===== src/rtl/upp_rx_deframer.sv =====
// Purpose : deframes the UPP receive word stream (sync, header, payload, additive checksum).
// Latency : 1 clk_20m cycle from an accepted input word to every output it affects.
// Backpres: none; every in_valid word is consumed in the cycle it is presented.
//
// Ports:
//   clk_20m, cfg_rst_n        clock and async active-low reset
//   in_data/in_valid          word stream from the UPP receive FIFO read side
//   pay_data/pay_valid        forwarded payload words, pay_sof/pay_eof mark frame bounds
//   pay_type                  type field of the most recent header
//   frame_done/frame_ok       end-of-frame (or abort) pulse and its good/bad flag
//   err_code                  0 none, 1 length, 2 checksum, 3 sequence, 4 timeout
//   ok_cnt/err_cnt            saturating good/bad frame counters
// Optional feature macro: UPP_SEQ_CHECK_EN enables header sequence-number checking.
module upp_rx_deframer #(
   parameter logic [31:0] SYNC_WORD = 32'hEB90_146F,
   parameter int          MAX_LEN   = 64,
   parameter int          TIMEOUT   = 1023
) (
   input  logic        clk_20m,
   input  logic        cfg_rst_n,
   input  logic [31:0] in_data,
   input  logic        in_valid,
   output logic [31:0] pay_data,
   output logic        pay_valid,
   output logic        pay_sof,
   output logic        pay_eof,
   output logic [7:0]  pay_type,
   output logic        frame_done,
   output logic        frame_ok,
   output logic [2:0]  err_code,
   output logic [15:0] ok_cnt,
   output logic [15:0] err_cnt
);

   typedef enum logic [1:0] {HUNT, HDR, PAYLOAD, CKSUM} state_t;

   localparam logic [9:0]  TIMEOUT_M1 = 10'(TIMEOUT - 1);
   localparam logic [15:0] MAX_LEN_W  = 16'(MAX_LEN);

   localparam logic [2:0] ERR_NONE = 3'd0;
   localparam logic [2:0] ERR_LEN  = 3'd1;
   localparam logic [2:0] ERR_CSUM = 3'd2;
   localparam logic [2:0] ERR_SEQ  = 3'd3;
   localparam logic [2:0] ERR_TOUT = 3'd4;

   state_t      state;
   logic [31:0] acc;
   logic [15:0] len;
   logic [15:0] word_cnt;
   logic [9:0]  idle_cnt;
   logic        idle_hit;
   logic        seq_flag;

`ifdef UPP_SEQ_CHECK_EN
   logic [7:0] expected_seq;
   logic       seq_seen;   // first header after reset is accepted with any seq
   logic       seq_err;
   assign seq_flag = seq_err;
`else
   assign seq_flag = 1'b0;
`endif

   // The abort fires on the idle cycle that brings the count to TIMEOUT.
   assign idle_hit = (state != HUNT) && !in_valid && (idle_cnt == TIMEOUT_M1);

   always_ff @(posedge clk_20m or negedge cfg_rst_n) begin
      if (!cfg_rst_n) begin
         state      <= HUNT;
         acc        <= '0;
         len        <= '0;
         word_cnt   <= '0;
         idle_cnt   <= '0;
         pay_data   <= '0;
         pay_valid  <= 1'b0;
         pay_sof    <= 1'b0;
         pay_eof    <= 1'b0;
         pay_type   <= '0;
         frame_done <= 1'b0;
         frame_ok   <= 1'b0;
         err_code   <= ERR_NONE;
         ok_cnt     <= '0;
         err_cnt    <= '0;
`ifdef UPP_SEQ_CHECK_EN
         expected_seq <= '0;
         seq_seen     <= 1'b0;
         seq_err      <= 1'b0;
`endif
      end else begin
         // strobes are single-cycle by default
         pay_valid  <= 1'b0;
         pay_sof    <= 1'b0;
         pay_eof    <= 1'b0;
         frame_done <= 1'b0;
         frame_ok   <= 1'b0;
         err_code   <= ERR_NONE;

         if (state == HUNT)
            idle_cnt <= '0;
         else if (in_valid)
            idle_cnt <= '0;
         else
            idle_cnt <= idle_cnt + 10'd1;

         if (idle_hit) begin
            frame_done <= 1'b1;
            err_code   <= ERR_TOUT;
            err_cnt    <= (err_cnt == 16'hFFFF) ? err_cnt : err_cnt + 16'd1;
            idle_cnt   <= '0;
            state      <= HUNT;
         end else if (in_valid) begin
            case (state)
               HUNT: begin
                  if (in_data == SYNC_WORD)
                     state <= HDR;
               end
               HDR: begin
                  pay_type <= in_data[31:24];
                  len      <= in_data[15:0];
                  acc      <= in_data;
                  word_cnt <= '0;
`ifdef UPP_SEQ_CHECK_EN
                  seq_err      <= seq_seen && (in_data[23:16] != expected_seq);
                  expected_seq <= in_data[23:16] + 8'd1;
                  seq_seen     <= 1'b1;
`endif
                  if (in_data[15:0] > MAX_LEN_W) begin
                     frame_done <= 1'b1;
                     err_code   <= ERR_LEN;
                     err_cnt    <= (err_cnt == 16'hFFFF) ? err_cnt : err_cnt + 16'd1;
                     state      <= HUNT;
                  end else if (in_data[15:0] == 16'd0) begin
                     state <= CKSUM;
                  end else begin
                     state <= PAYLOAD;
                  end
               end
               PAYLOAD: begin
                  // sync-word values here are plain data: no resync
                  pay_data  <= in_data;
                  pay_valid <= 1'b1;
                  pay_sof   <= (word_cnt == 16'd0);
                  acc       <= acc + in_data;
                  word_cnt  <= word_cnt + 16'd1;
                  if (word_cnt + 16'd1 == len) begin
                     pay_eof <= 1'b1;
                     state   <= CKSUM;
                  end
               end
               CKSUM: begin
                  frame_done <= 1'b1;
                  if (in_data != acc) begin
                     err_code <= ERR_CSUM;
                     err_cnt  <= (err_cnt == 16'hFFFF) ? err_cnt : err_cnt + 16'd1;
                  end else if (seq_flag) begin
                     err_code <= ERR_SEQ;
                     err_cnt  <= (err_cnt == 16'hFFFF) ? err_cnt : err_cnt + 16'd1;
                  end else begin
                     frame_ok <= 1'b1;
                     ok_cnt   <= (ok_cnt == 16'hFFFF) ? ok_cnt : ok_cnt + 16'd1;
                  end
                  state <= HUNT;
               end
               default: state <= HUNT;
            endcase
         end
      end
   end

endmodule


===== config.mk =====
export PLATFORM = asap7
export DESIGN_NAME = upp_rx_deframer
export DESIGN_NICKNAME = d
export VERILOG_FILES = /design/src/rtl/upp_rx_deframer.sv
export SDC_FILE = /design/constraint.sdc
export NUM_CORES = 1
export LEC_CHECK = 0
export ABC_AREA = 0
export BUFFER_PORTS_ARGS = -buffer_cell BUFx2_ASAP7_75t_R
export CAP_MARGIN = 15
export CORE_AREA = 1 1 19 19.2
export CORNER = TC
export CTS_BUF_LIST = BUFx2_ASAP7_75t_R
export DETAILED_ROUTE_END_ITERATION = 8
export DIE_AREA = 0 0 20 20.2
export PLACE_DENSITY = 0.7
export SYNTH_ARGS = -nofsm -noshare
export SYNTH_HDL_FRONTEND = slang
export SYNTH_SLANG_ARGS = --single-unit

===== constraint.sdc =====
# times in ps, capacitances in fF
create_clock -name clk_20m -period 630 [get_ports clk_20m]
set_input_delay 94.5 -clock clk_20m [delete_from_list [all_inputs] [get_ports clk_20m]]
set_output_delay 94.5 -clock clk_20m [all_outputs]
set_load 5 [all_outputs]

==> results of run 1 <==
-- metrics by stage --
step | hold WS (ps) | total power [W]
after floorplan | 56.08 | 0.001251
after global placement | 58.33 | 0.001384
after detailed placement | 59.12 | 0.001391
after CTS | 18.85 | 0.001558
after global routing | 5.934 | 0.001615
final | 14.97 | 0.001561
-- final cells by class --
class / instances / area share (%)
tie cells: 156 / 3.843
repair buffers: 124 / 5.222
clock inverters: 15 / 1.379
well taps: 134 / 2.201
flip-flops and latches: 156 / 33.30
multi-input cells: 810 / 49.45
inverters: 158 / 3.900
clock buffers: 17 / 0.6979
-- how the worst max path moves through the flow --
stage | start | to | slack [ps] | depth (start not counted)
final | word_cnt[1] | state[0] | 83 | 10
after global routing | word_cnt[1] | state[0] | 72 | 10
after CTS | word_cnt[1] | state[0] | 85 | 10
after detailed placement | in_data[0] | acc[30] | 97 | 14
after global placement | word_cnt[2] | state[0] | 103 | 10
after floorplan | word_cnt[2] | state[0] | 117 | 10
-- power breakdown --
part	internal (W)	switching (W)	total, W
clock	0.0000435	0.000127	0.000171
combinational	0.000429	0.000461	0.000890
sequential	0.000391	0.000109	0.000500
-- state kept, by name (all words and copies together), names as in the netlist --
signal      count
pay_data       32
ok_cnt         16
frame_done      1
pay_type        8
state           2
pay_eof         1
pay_valid       1
err_cnt        16
pay_sof         1
len            16
word_cnt       16
frame_ok        1
err_code        3
acc            32
idle_cnt       10
-- metal layers --
metal | part of all wire (%) | wire length [µm]
M2 | 37 | 1363
M3 | 48 | 1754
M4 | 12 | 459
M5 | 2.6 | 96
M6 | 0.054 | 2
M7 | 0 | 0
-- cell usage in the layout (no fill, tap or decap), drive strengths merged, types with 34 or more instances in the layout --
master and n:
INV 169, DFFASRHQN 156, TIEHI 156, BUF 141, AO21 130, AND2 107, XNOR2 87, OR3 52
AND3 52, NAND2 48, OAI21 35, NOR2 34
-- kinds of logic (layout without fill, tap and decap cells) --
| kind of cell | count (synthesis) | after routing | synth area share, % |
|---|---|---|---|
| other | 1 | 156 | 0.02756 |
| adders and majority gates | 11 | 11 | 0.9554 |
| and+or+nand+nor | 391 | 391 | 22.53 |
| buffers and inverters | 224 | 314 | 7.386 |
| AOI/OAI and AO/OA | 311 | 311 | 22.03 |
| DFF | 156 | 156 | 37.26 |
| xor gates and xnor gates | 97 | 97 | 9.811 |
-- cell usage after synthesis, drive strengths merged, types with 4 or more instances --
master     count
AOI22          4
OR4           28
AOI211         5
NOR2          34
NAND2         48
AND5           8
OR2           31
OA31           4
OR5            9
DFFASRHQN    156
XOR2          10
AO221         15
XNOR2         87
BUF           66
AND2         107
INV          158
AOI21         17
OA211         25
OA21          29
OR3           52
AO21         130
AO32          10
AO22          19
MAJ           10
OAI21         35
AND4          18
AND3          52
==> results.cfg, run 1 <==
[worst_setup_path]
cp-end-kind = flip-flop
slowest_stage = DFFASRHQNx1
crit_chain = OR5x1 > OR4x2 > OR5x1 > OR2x6 > OR3x1 > XNOR2x2 > AND4x1 > AND5x1 > AND3x1 > OA21x2
reg2reg_depth = 10
crit_required_ps = 705
worstReg2RegStart = word_cnt[1]
crit_family = simple AND/OR/NAND/NOR gates
cp_max_fo = 7
crit_buf_inv = 0
critical_path_class = flip-flop to flip-flop
worstSetupStartpointType = flip-flop
critPathMostFrequentCell = OR5x1
slowest_delay_ps = 92
crit_arrival_ps = 622
reg2reg_slack_ps = 83
worst_r2r_endpoint = state[0]

[drt]
dr.pass1.iters = 4
ant_nets = 0
detail_route.iter0.violations = 305
finalWirelength_um = 3677
drc = 0
vias = 12028
routed_via_density = 7.661
wl_per_cell_um = 2.342

[clock_network]
cts_max_path_buffers = 2
cts_hold_buf = 0
cts_resized = 0
cts_root_buf = BUFx2
htreeDepth = 4
cts.reportedPaths.clkPinSlew_ps = 48
cts_tree = done
cts_buffers = 17
post-cts-setup-buffers = 0
clock_latency_ps = 93
cts.sinks = 156

[grt]
grt-ovfl-total = 0
grt_pass1_vias = 10642
grtUsagem4_pct = 3.250
m3_usage_pct = 21.43
grt.busiest_layer = M2
grtUsageTotal_pct = 10.94
gr-usage-m2_pct = 26.45
grt_max_degree = 91
grt_pass1_wl_um = 5640

[timing]
fin_crit_ps = 547.4
skew_ps = 8.999
fmax_mhz = 1827
tightest_slew_ps = 270.6
final.setup.tns_ps = 0
slew_headroom_pct = 15.45
min_period_over_period_pct = 86.88
hold_viol = 0
setup_viol = 0
maxSlewViolCount = 0
rsz0062_at_grt = no
finalWorstSetupSlack_ps = 82.64

[finish]
final_core_util_pct = 54.75
nFillCells = 1756
drive_above_1_share_pct = 32.87
diodes = 0
seqCellArea_um2 = 59.14
nets = 1459
multiInputGateArea_um2 = 87.82
fin_cells = 1570
fin_area_um2 = 177.6
area_delta_synth_final_pct = 11.88

[synthesis]
synth-seq-cells = 156
synth-async-reset-ratio_pct = 100.0
synthDistinctLibCells = 41
synth.avg_cell_area_um2 = 0.1333
synth-main-ff-cell = DFFASRHQNx1
syn_inst = 1191
yosysWarnings = 1
synthTopCellsByArea = DFFASRHQNx1, XNOR2x2, AO21x1
yosysSeqAreaShare_pct = 37.26
synth_top_area_cell = DFFASRHQNx1
synth.top_cell.area_share_pct = 37.26
synth_area_um2 = 158.7

[floorplanning]
initial_core_util_pct = 48.94
core_area_um2 = 324.3
io-pin-count = 115
dieArea_um2 = 404.0
rows = 67
dieWidth_um = 20
die_h_um = 20.20

[placed_design]
place_ws_ps = 97.01
io_buffers = 114
post_dp_cell_area_um2 = 173.9
place_hpwl_um = 2700
dp_cells = 1538
gp_congestion = 0.6206

[status]
outcome = finished clean

[run]
maxCapViolCount = 0

[worst_hold_path]
hold_path.class = input port to async pin

[power_and_ir_drop]
leakage_nw = 126.9
power.density_mw_per_mm2 = 8792
max-vdd-ir-drop_mv = 2.369
(Power assumes the default switching activity.)
==> run 2, diff against run 1 <==
--- a/config.mk
+++ b/config.mk
@@ -10,7 +10,6 @@
 export CAP_MARGIN = 15
 export CORE_AREA = 1 1 19 19.2
 export CORNER = TC
-export CTS_BUF_LIST = BUFx2_ASAP7_75t_R
 export DETAILED_ROUTE_END_ITERATION = 8
 export DIE_AREA = 0 0 20 20.2
 export PLACE_DENSITY = 0.7
==> run 2 against run 1 <==
Sequential cell count unchanged. Critical path depth stayed put. Non-clock buffer count stayed put. Clock-buffer cell count increased by 1. Register-to-register slack improved by 5 ps. Global-route usage about the same. First-iteration DRC count grew 1.3%.
==> results.cfg, run 2 (synthesized netlist as in run 1, its figures left out) <==
[power_and_ir_drop]
p_total_w = 0.001664
pwr-share-clk_pct = 16.1
combPwrFrac_pct = 53.6
max-vdd-ir-drop_mv = 2.901
power_switching_w = 0.0007064
leakage_nw = 131.0
p_int_w = 0.0009570
p_sw_share_pct = 42.47
power.density_mw_per_mm2 = 9250
p_seq_share_pct = 30.3

[finish]
nets = 1459
diodes = 0
largestRegisters = acc (32), pay_data (32)
nFillCells = 1737
fin_area_um2 = 179.8
area_delta_synth_final_pct = 13.31
final_cell_mix = INVx1, DFFASRHQNx1, TIEHIx1
drive_above_1_share_pct = 32.87
layout_commonest_cell = INVx1

[worst_setup_path]
slowest_delay_ps = 85
worstSetupStartpointType = flip-flop
cp_max_fo = 7
cp-end-kind = flip-flop
critPathMostFrequentCell = OR5x1
crit_arrival_ps = 611
slowest_stage = DFFASRHQNx1
crit_buf_inv = 0
crit_family = simple AND/OR/NAND/NOR gates
critical_path_class = flip-flop to flip-flop
crit_chain = OR5x1 > OR4x2 > OR5x1 > OR2x6 > OR3x1 > XNOR2x2 > AND4x1 > AND5x1 > AND3x1 > OA21x2
crit_required_ps = 699

[grt]
grtUsageTotal_pct = 10.97
grt-ovfl-total = 0
grt_pass1_wl_um = 5655
grt_pass1_vias = 10680
grt_max_degree = 91

[timing]
maxSlewViolCount = 0
fin_crit_ps = 542.5
slew_headroom_pct = 3.841
hold_viol = 0
skew_ps = 6.564
holdWs_ps = 23.78
tightest_slew_ps = 307.7
setup_viol = 0
fmax_mhz = 1843
finalWorstSetupSlack_ps = 87.50
final.setup.tns_ps = 0
rsz0062_at_grt = no
min_period_over_period_pct = 86.11

[status]
outcome = finished clean

[floorplanning]
io-pin-count = 115
rows = 67
dieArea_um2 = 404.0
initial_core_util_pct = 48.94
die_h_um = 20.20
dieWidth_um = 20
core_area_um2 = 324.3

[clock_network]
cts_buffers = 17
post-cts-setup-buffers = 0
cts_tree = done
cts.sinks = 156
cts_root_buf = BUFx4
htreeDepth = 4
cts.reportedPaths.clkPinSlew_ps = 18
clock_latency_ps = 88
cts_hold_buf = 0
cts_resized = 0
cts_max_path_buffers = 2

[drt]
routed_via_density = 7.647
dr.pass1.iters = 4
vias = 12006
drc = 0
detail_route.iter0.violations = 309
ant_nets = 0
wl_per_cell_um = 2.345
finalWirelength_um = 3681

[worst_hold_path]
hold_path.class = input port to async pin

[placed_design]
place_ws_ps = 97.01
io_buffers = 114
post_dp_cell_area_um2 = 173.9
gp_congestion = 0.6206
place_hpwl_um = 2700

[run]
maxCapViolCount = 0
-- run 2: metrics by stage --
| step | util, % | instances |
|---|---|---|
| 6_report | 55.45 | 1570 |
| 5_1_grt | 55.45 | 1570 |
| 3_3_place_gp | 53.61 | 1538 |
| 3_5_place_dp | 53.61 | 1538 |
| 4_1_cts | 55.45 | 1570 |
| 2_1_floorplan | - | 1346 |
-- run 2: area by class of cell --
cell class | instances | area [µm²] | share of cell area, %
multi-input combinational | 810 | 87.82 | 48.83
sequential | 156 | 59.14 | 32.88
timing repair buffer | 124 | 9.273 | 5.156
inverter | 158 | 6.926 | 3.851
tie | 156 | 6.823 | 3.794
tap | 134 | 3.907 | 2.173
clock buffer | 18 | 3.572 | 1.986
clock inverter | 14 | 2.391 | 1.330
-- run 2: routing by layer --
metal | GRT usage (%) | routed length, µm | part of all wire [%] | vias to the layer above
M3 | 21.53 | 1752 | 48 | 915
M6 | 0 | 0 | 0 | 0
M2 | 26.58 | 1370 | 37 | 6618
M4 | 3.183 | 462 | 13 | 104
M5 | 2.419 | 96 | 2.6 | 0
M7 | 0 | 0 | 0 | -
M1 | - | - | - | 4369
-- run 2: power groups by stage --
stage | sequential [W] | combinational (W) | clock [W]
5_1_grt | 0.000512 | 0.000923 | 0.000281
6_report | 0.000504 | 0.000891 | 0.000268
4_1_cts | 0.000503 | 0.000885 | 0.000271
3_5_place_dp | 0.000509 | 0.000882 | 0
2_1_floorplan | 0.000477 | 0.000774 | 0
3_3_place_gp | 0.000508 | 0.000876 | 0
-- run 2: worst paths after layout --
kind / cells after the start / slack [ps] / startpoint / end
hold / removal: 1 / 24 / cfg_rst_n / ok_cnt[2]
hold reg to reg: 1 / 58 / pay_type[4] / pay_type[4]
setup reg to reg: 10 / 87 / word_cnt[1] / state[0]
setup / recovery: 10 / 87 / word_cnt[1] / state[0]
max in group asynchronous: 2 / 432 / cfg_rst_n / acc[13]
min in group clk_20m: 3 / 45 / in_data[27] / pay_type[3]
==> run 3, diff against run 2 <==
--- a/config.mk
+++ b/config.mk
@@ -5,13 +5,14 @@
 export SDC_FILE = /design/constraint.sdc
 export NUM_CORES = 1
 export LEC_CHECK = 0
-export ABC_AREA = 0
+export ABC_AREA = 1
 export BUFFER_PORTS_ARGS = -buffer_cell BUFx2_ASAP7_75t_R
 export CAP_MARGIN = 15
-export CORE_AREA = 1 1 19 19.2
+export CORE_AREA = 1 1 19.6 19.8
 export CORNER = TC
 export DETAILED_ROUTE_END_ITERATION = 8
-export DIE_AREA = 0 0 20 20.2
+export DIE_AREA = 0 0 20.6 20.8
+export MAX_ROUTING_LAYER = M5
 export PLACE_DENSITY = 0.7
 export SYNTH_ARGS = -nofsm -noshare
 export SYNTH_HDL_FRONTEND = slang
==> run 3 against run 2 <==
Worst hold slack worse by 9.2 ps. Clock skew fell by 0.081 ps. Sequential cell count is the same. Cell area grew 6.2%. Power up 9.0%. Sequential power shrank 6.5%. Critical endpoint is now err_cnt[1].
==> results.cfg, run 3 <==
[finish]
final_cell_mix = INVx1, DFFASRHQNx1, TIEHIx1
multiInputGateArea_um2 = 94.71
nFillCells = 1853
largestRegisters = acc (32), pay_data (32)
area_delta_synth_final_pct = 12.71
fin_area_um2 = 191.0
drive_above_1_share_pct = 24.80
diodes = 0
nets = 1616
final_core_util_pct = 55.36
layout_commonest_cell = INVx1
seqCellArea_um2 = 59.14

[grt]
grtUsageTotal_pct = 13.11
grt-ovfl-total = 0
grt_max_degree = 63
grt_pass1_vias = 10925
grt_pass1_wl_um = 5563

[timing]
min_period_over_period_pct = 70.93
fin_crit_ps = 446.8
rsz0062_at_grt = no
fmax_mhz = 2238
setup_viol = 0
hold_viol = 0
skew_ps = 6.484
tightest_slew_ps = 245.1
final.setup.tns_ps = 0
slew_headroom_pct = 23.39
maxSlewViolCount = 0

[floorplanning]
dieArea_um2 = 428.5
dieWidth_um = 20.60
die_h_um = 20.80
core_area_um2 = 345.1
initial_core_util_pct = 49.11
rows = 69
io-pin-count = 115

[clock_network]
post-cts-setup-buffers = 0
cts_max_path_buffers = 2
cts_root_buf = BUFx4
cts_hold_buf = 0
cts_tree = done
cts.reportedPaths.clkPinSlew_ps = 18
cts_buffers = 17
htreeDepth = 4
cts_resized = 0
cts.sinks = 156
clock_latency_ps = 88

[synthesis]
synth-main-ff-cell = DFFASRHQNx1
syn_inst = 1324
synth-async-reset-ratio_pct = 100.0
synth_common_cells = INVx1, DFFASRHQNx1, NOR2x1
yosysSeqAreaShare_pct = 34.89
synth_area_um2 = 169.5
synthTopCellsByArea = DFFASRHQNx1, NOR2x1, AO21x1
synth_top_area_cell = DFFASRHQNx1
yosysWarnings = 1
synthDistinctLibCells = 45
synth-seq-cells = 156
synth_most_common_cell = INVx1
synth.avg_cell_area_um2 = 0.1280
synth.top_cell.area_share_pct = 34.89

[worst_setup_path]
slowest_delay_ps = 86
crit_chain = INVx1 > NAND2x1 > NAND2x1 > AND4x2 > AND4x2 > NAND2x1 > AND2x2 > OAI21x1 > NOR2x1 > XOR2x2
crit_family = simple AND/OR/NAND/NOR gates
cp-end-kind = flip-flop
slowest_stage = OAI21x1
cp_max_fo = 18
crit_buf_inv = 1
critical_path_class = flip-flop to flip-flop
crit_required_ps = 697
worstSetupStartpointType = flip-flop
crit_arrival_ps = 514
critPathMostFrequentCell = NAND2x1

[drt]
wl_m4_um = 270
drc = 0
m2_length_um = 1406
detail_route.iter0.violations = 292
vias = 11820
dr.pass1.iters = 4
wl_per_cell_um = 2.023
ant_nets = 0
finalWirelength_um = 3502
wl_m3_um = 1753
routed_via_density = 6.828

[placed_design]
io_buffers = 114
place_hpwl_um = 2647
post_dp_cell_area_um2 = 185.2
gp_congestion = 0.6399

[run]
maxCapViolCount = 0

[power_and_ir_drop]
max-vdd-ir-drop_mv = 2.639
leakage_nw = 133.6
power.density_mw_per_mm2 = 9494

[worst_hold_path]
hold_path.class = input port to async pin

[status]
outcome = finished clean
## run 3: changes by cell type after synthesis, moves of 24 or more
cell | previous run | this run
NAND2x1 | 48 | 89
AOI21x1 | 17 | 51
OA211x2 | 25 | 1
XNOR2x2 | 87 | 9
BUFx2 | 66 | 30
AND2x2 | 107 | 60
OR4x1 | 27 | 1
OR3x1 | 52 | 10
OAI21x1 | 35 | 94
NOR2x1 | 34 | 138
INVx1 | 158 | 219
XOR2x2 | 9 | 53
## run 3: cell families (layout without fill, tap and decap cells)
logic type | Yosys count | after routing | share of synthesized area (%)
compound gates | 344 | 344 | 21.71
buf+inv | 286 | 400 | 9.196
xor+xnor | 84 | 84 | 8.138
flops | 156 | 156 | 34.89
other cells | 1 | 156 | 0.02581
fa+ha+maj | 1 | 1 | 0.1204
simple gates | 452 | 452 | 25.92
## run 3: power breakdown
group | switching, W | leakage, nW | internal (W)
sequential | 0.0000890 | 25.1 | 0.000382
combinational | 0.000646 | 101 | 0.000429
clock | 0.000130 | 7.23 | 0.000137
## run 3: worst paths after layout
path                                  start           end  slack (ps)  cells past startpoint
min in group clk_20m            in_data[26]   pay_type[2]          35                      2
worst max-delay path                 acc[2]    err_cnt[1]         183                     10
worst min register to register       acc[8]        acc[8]          64                      1
worst min-delay path              cfg_rst_n  pay_data[12]          15                      1
max in group asynchronous         cfg_rst_n        acc[7]         410                      2
worst max register to register       acc[2]    err_cnt[1]         183                     10
## run 3: layout make-up
class                           count  area share [%]
Multi-Input combinational cell    881           49.58
Clock inverter                     12           1.061
Sequential cell                   156           30.96
Inverter                          239           5.656
Timing Repair Buffer              129           5.053
Clock buffer                       20           2.015
Tie cell                          156           3.572
Tap cell                          138           2.107
## run 3: metal layers
layer  global-route usage, %  part of all wire, %  vias up
M2                     24.19                   40     6598
M7                         -                    0        -
M4                     1.976                  7.7       76
M1                         -                    -     4553
M5                     1.985                  2.1        0
M6                         -                    0        0
M3                     20.77                   50      593
## run 3: metrics by stage
stage                     hold WS [ps]  instances  setup slack, ps  total power (W)
after global routing             15.89       1731            165.7         0.001883
after floorplan                  60.66       1479            261.4         0.001398
after CTS                        26.47       1731            182.9         0.001819
after global placement           62.83       1699            147.3         0.001542
after detailed placement         63.21       1699            142.7         0.001551
final                            14.59       1731            183.2         0.001814
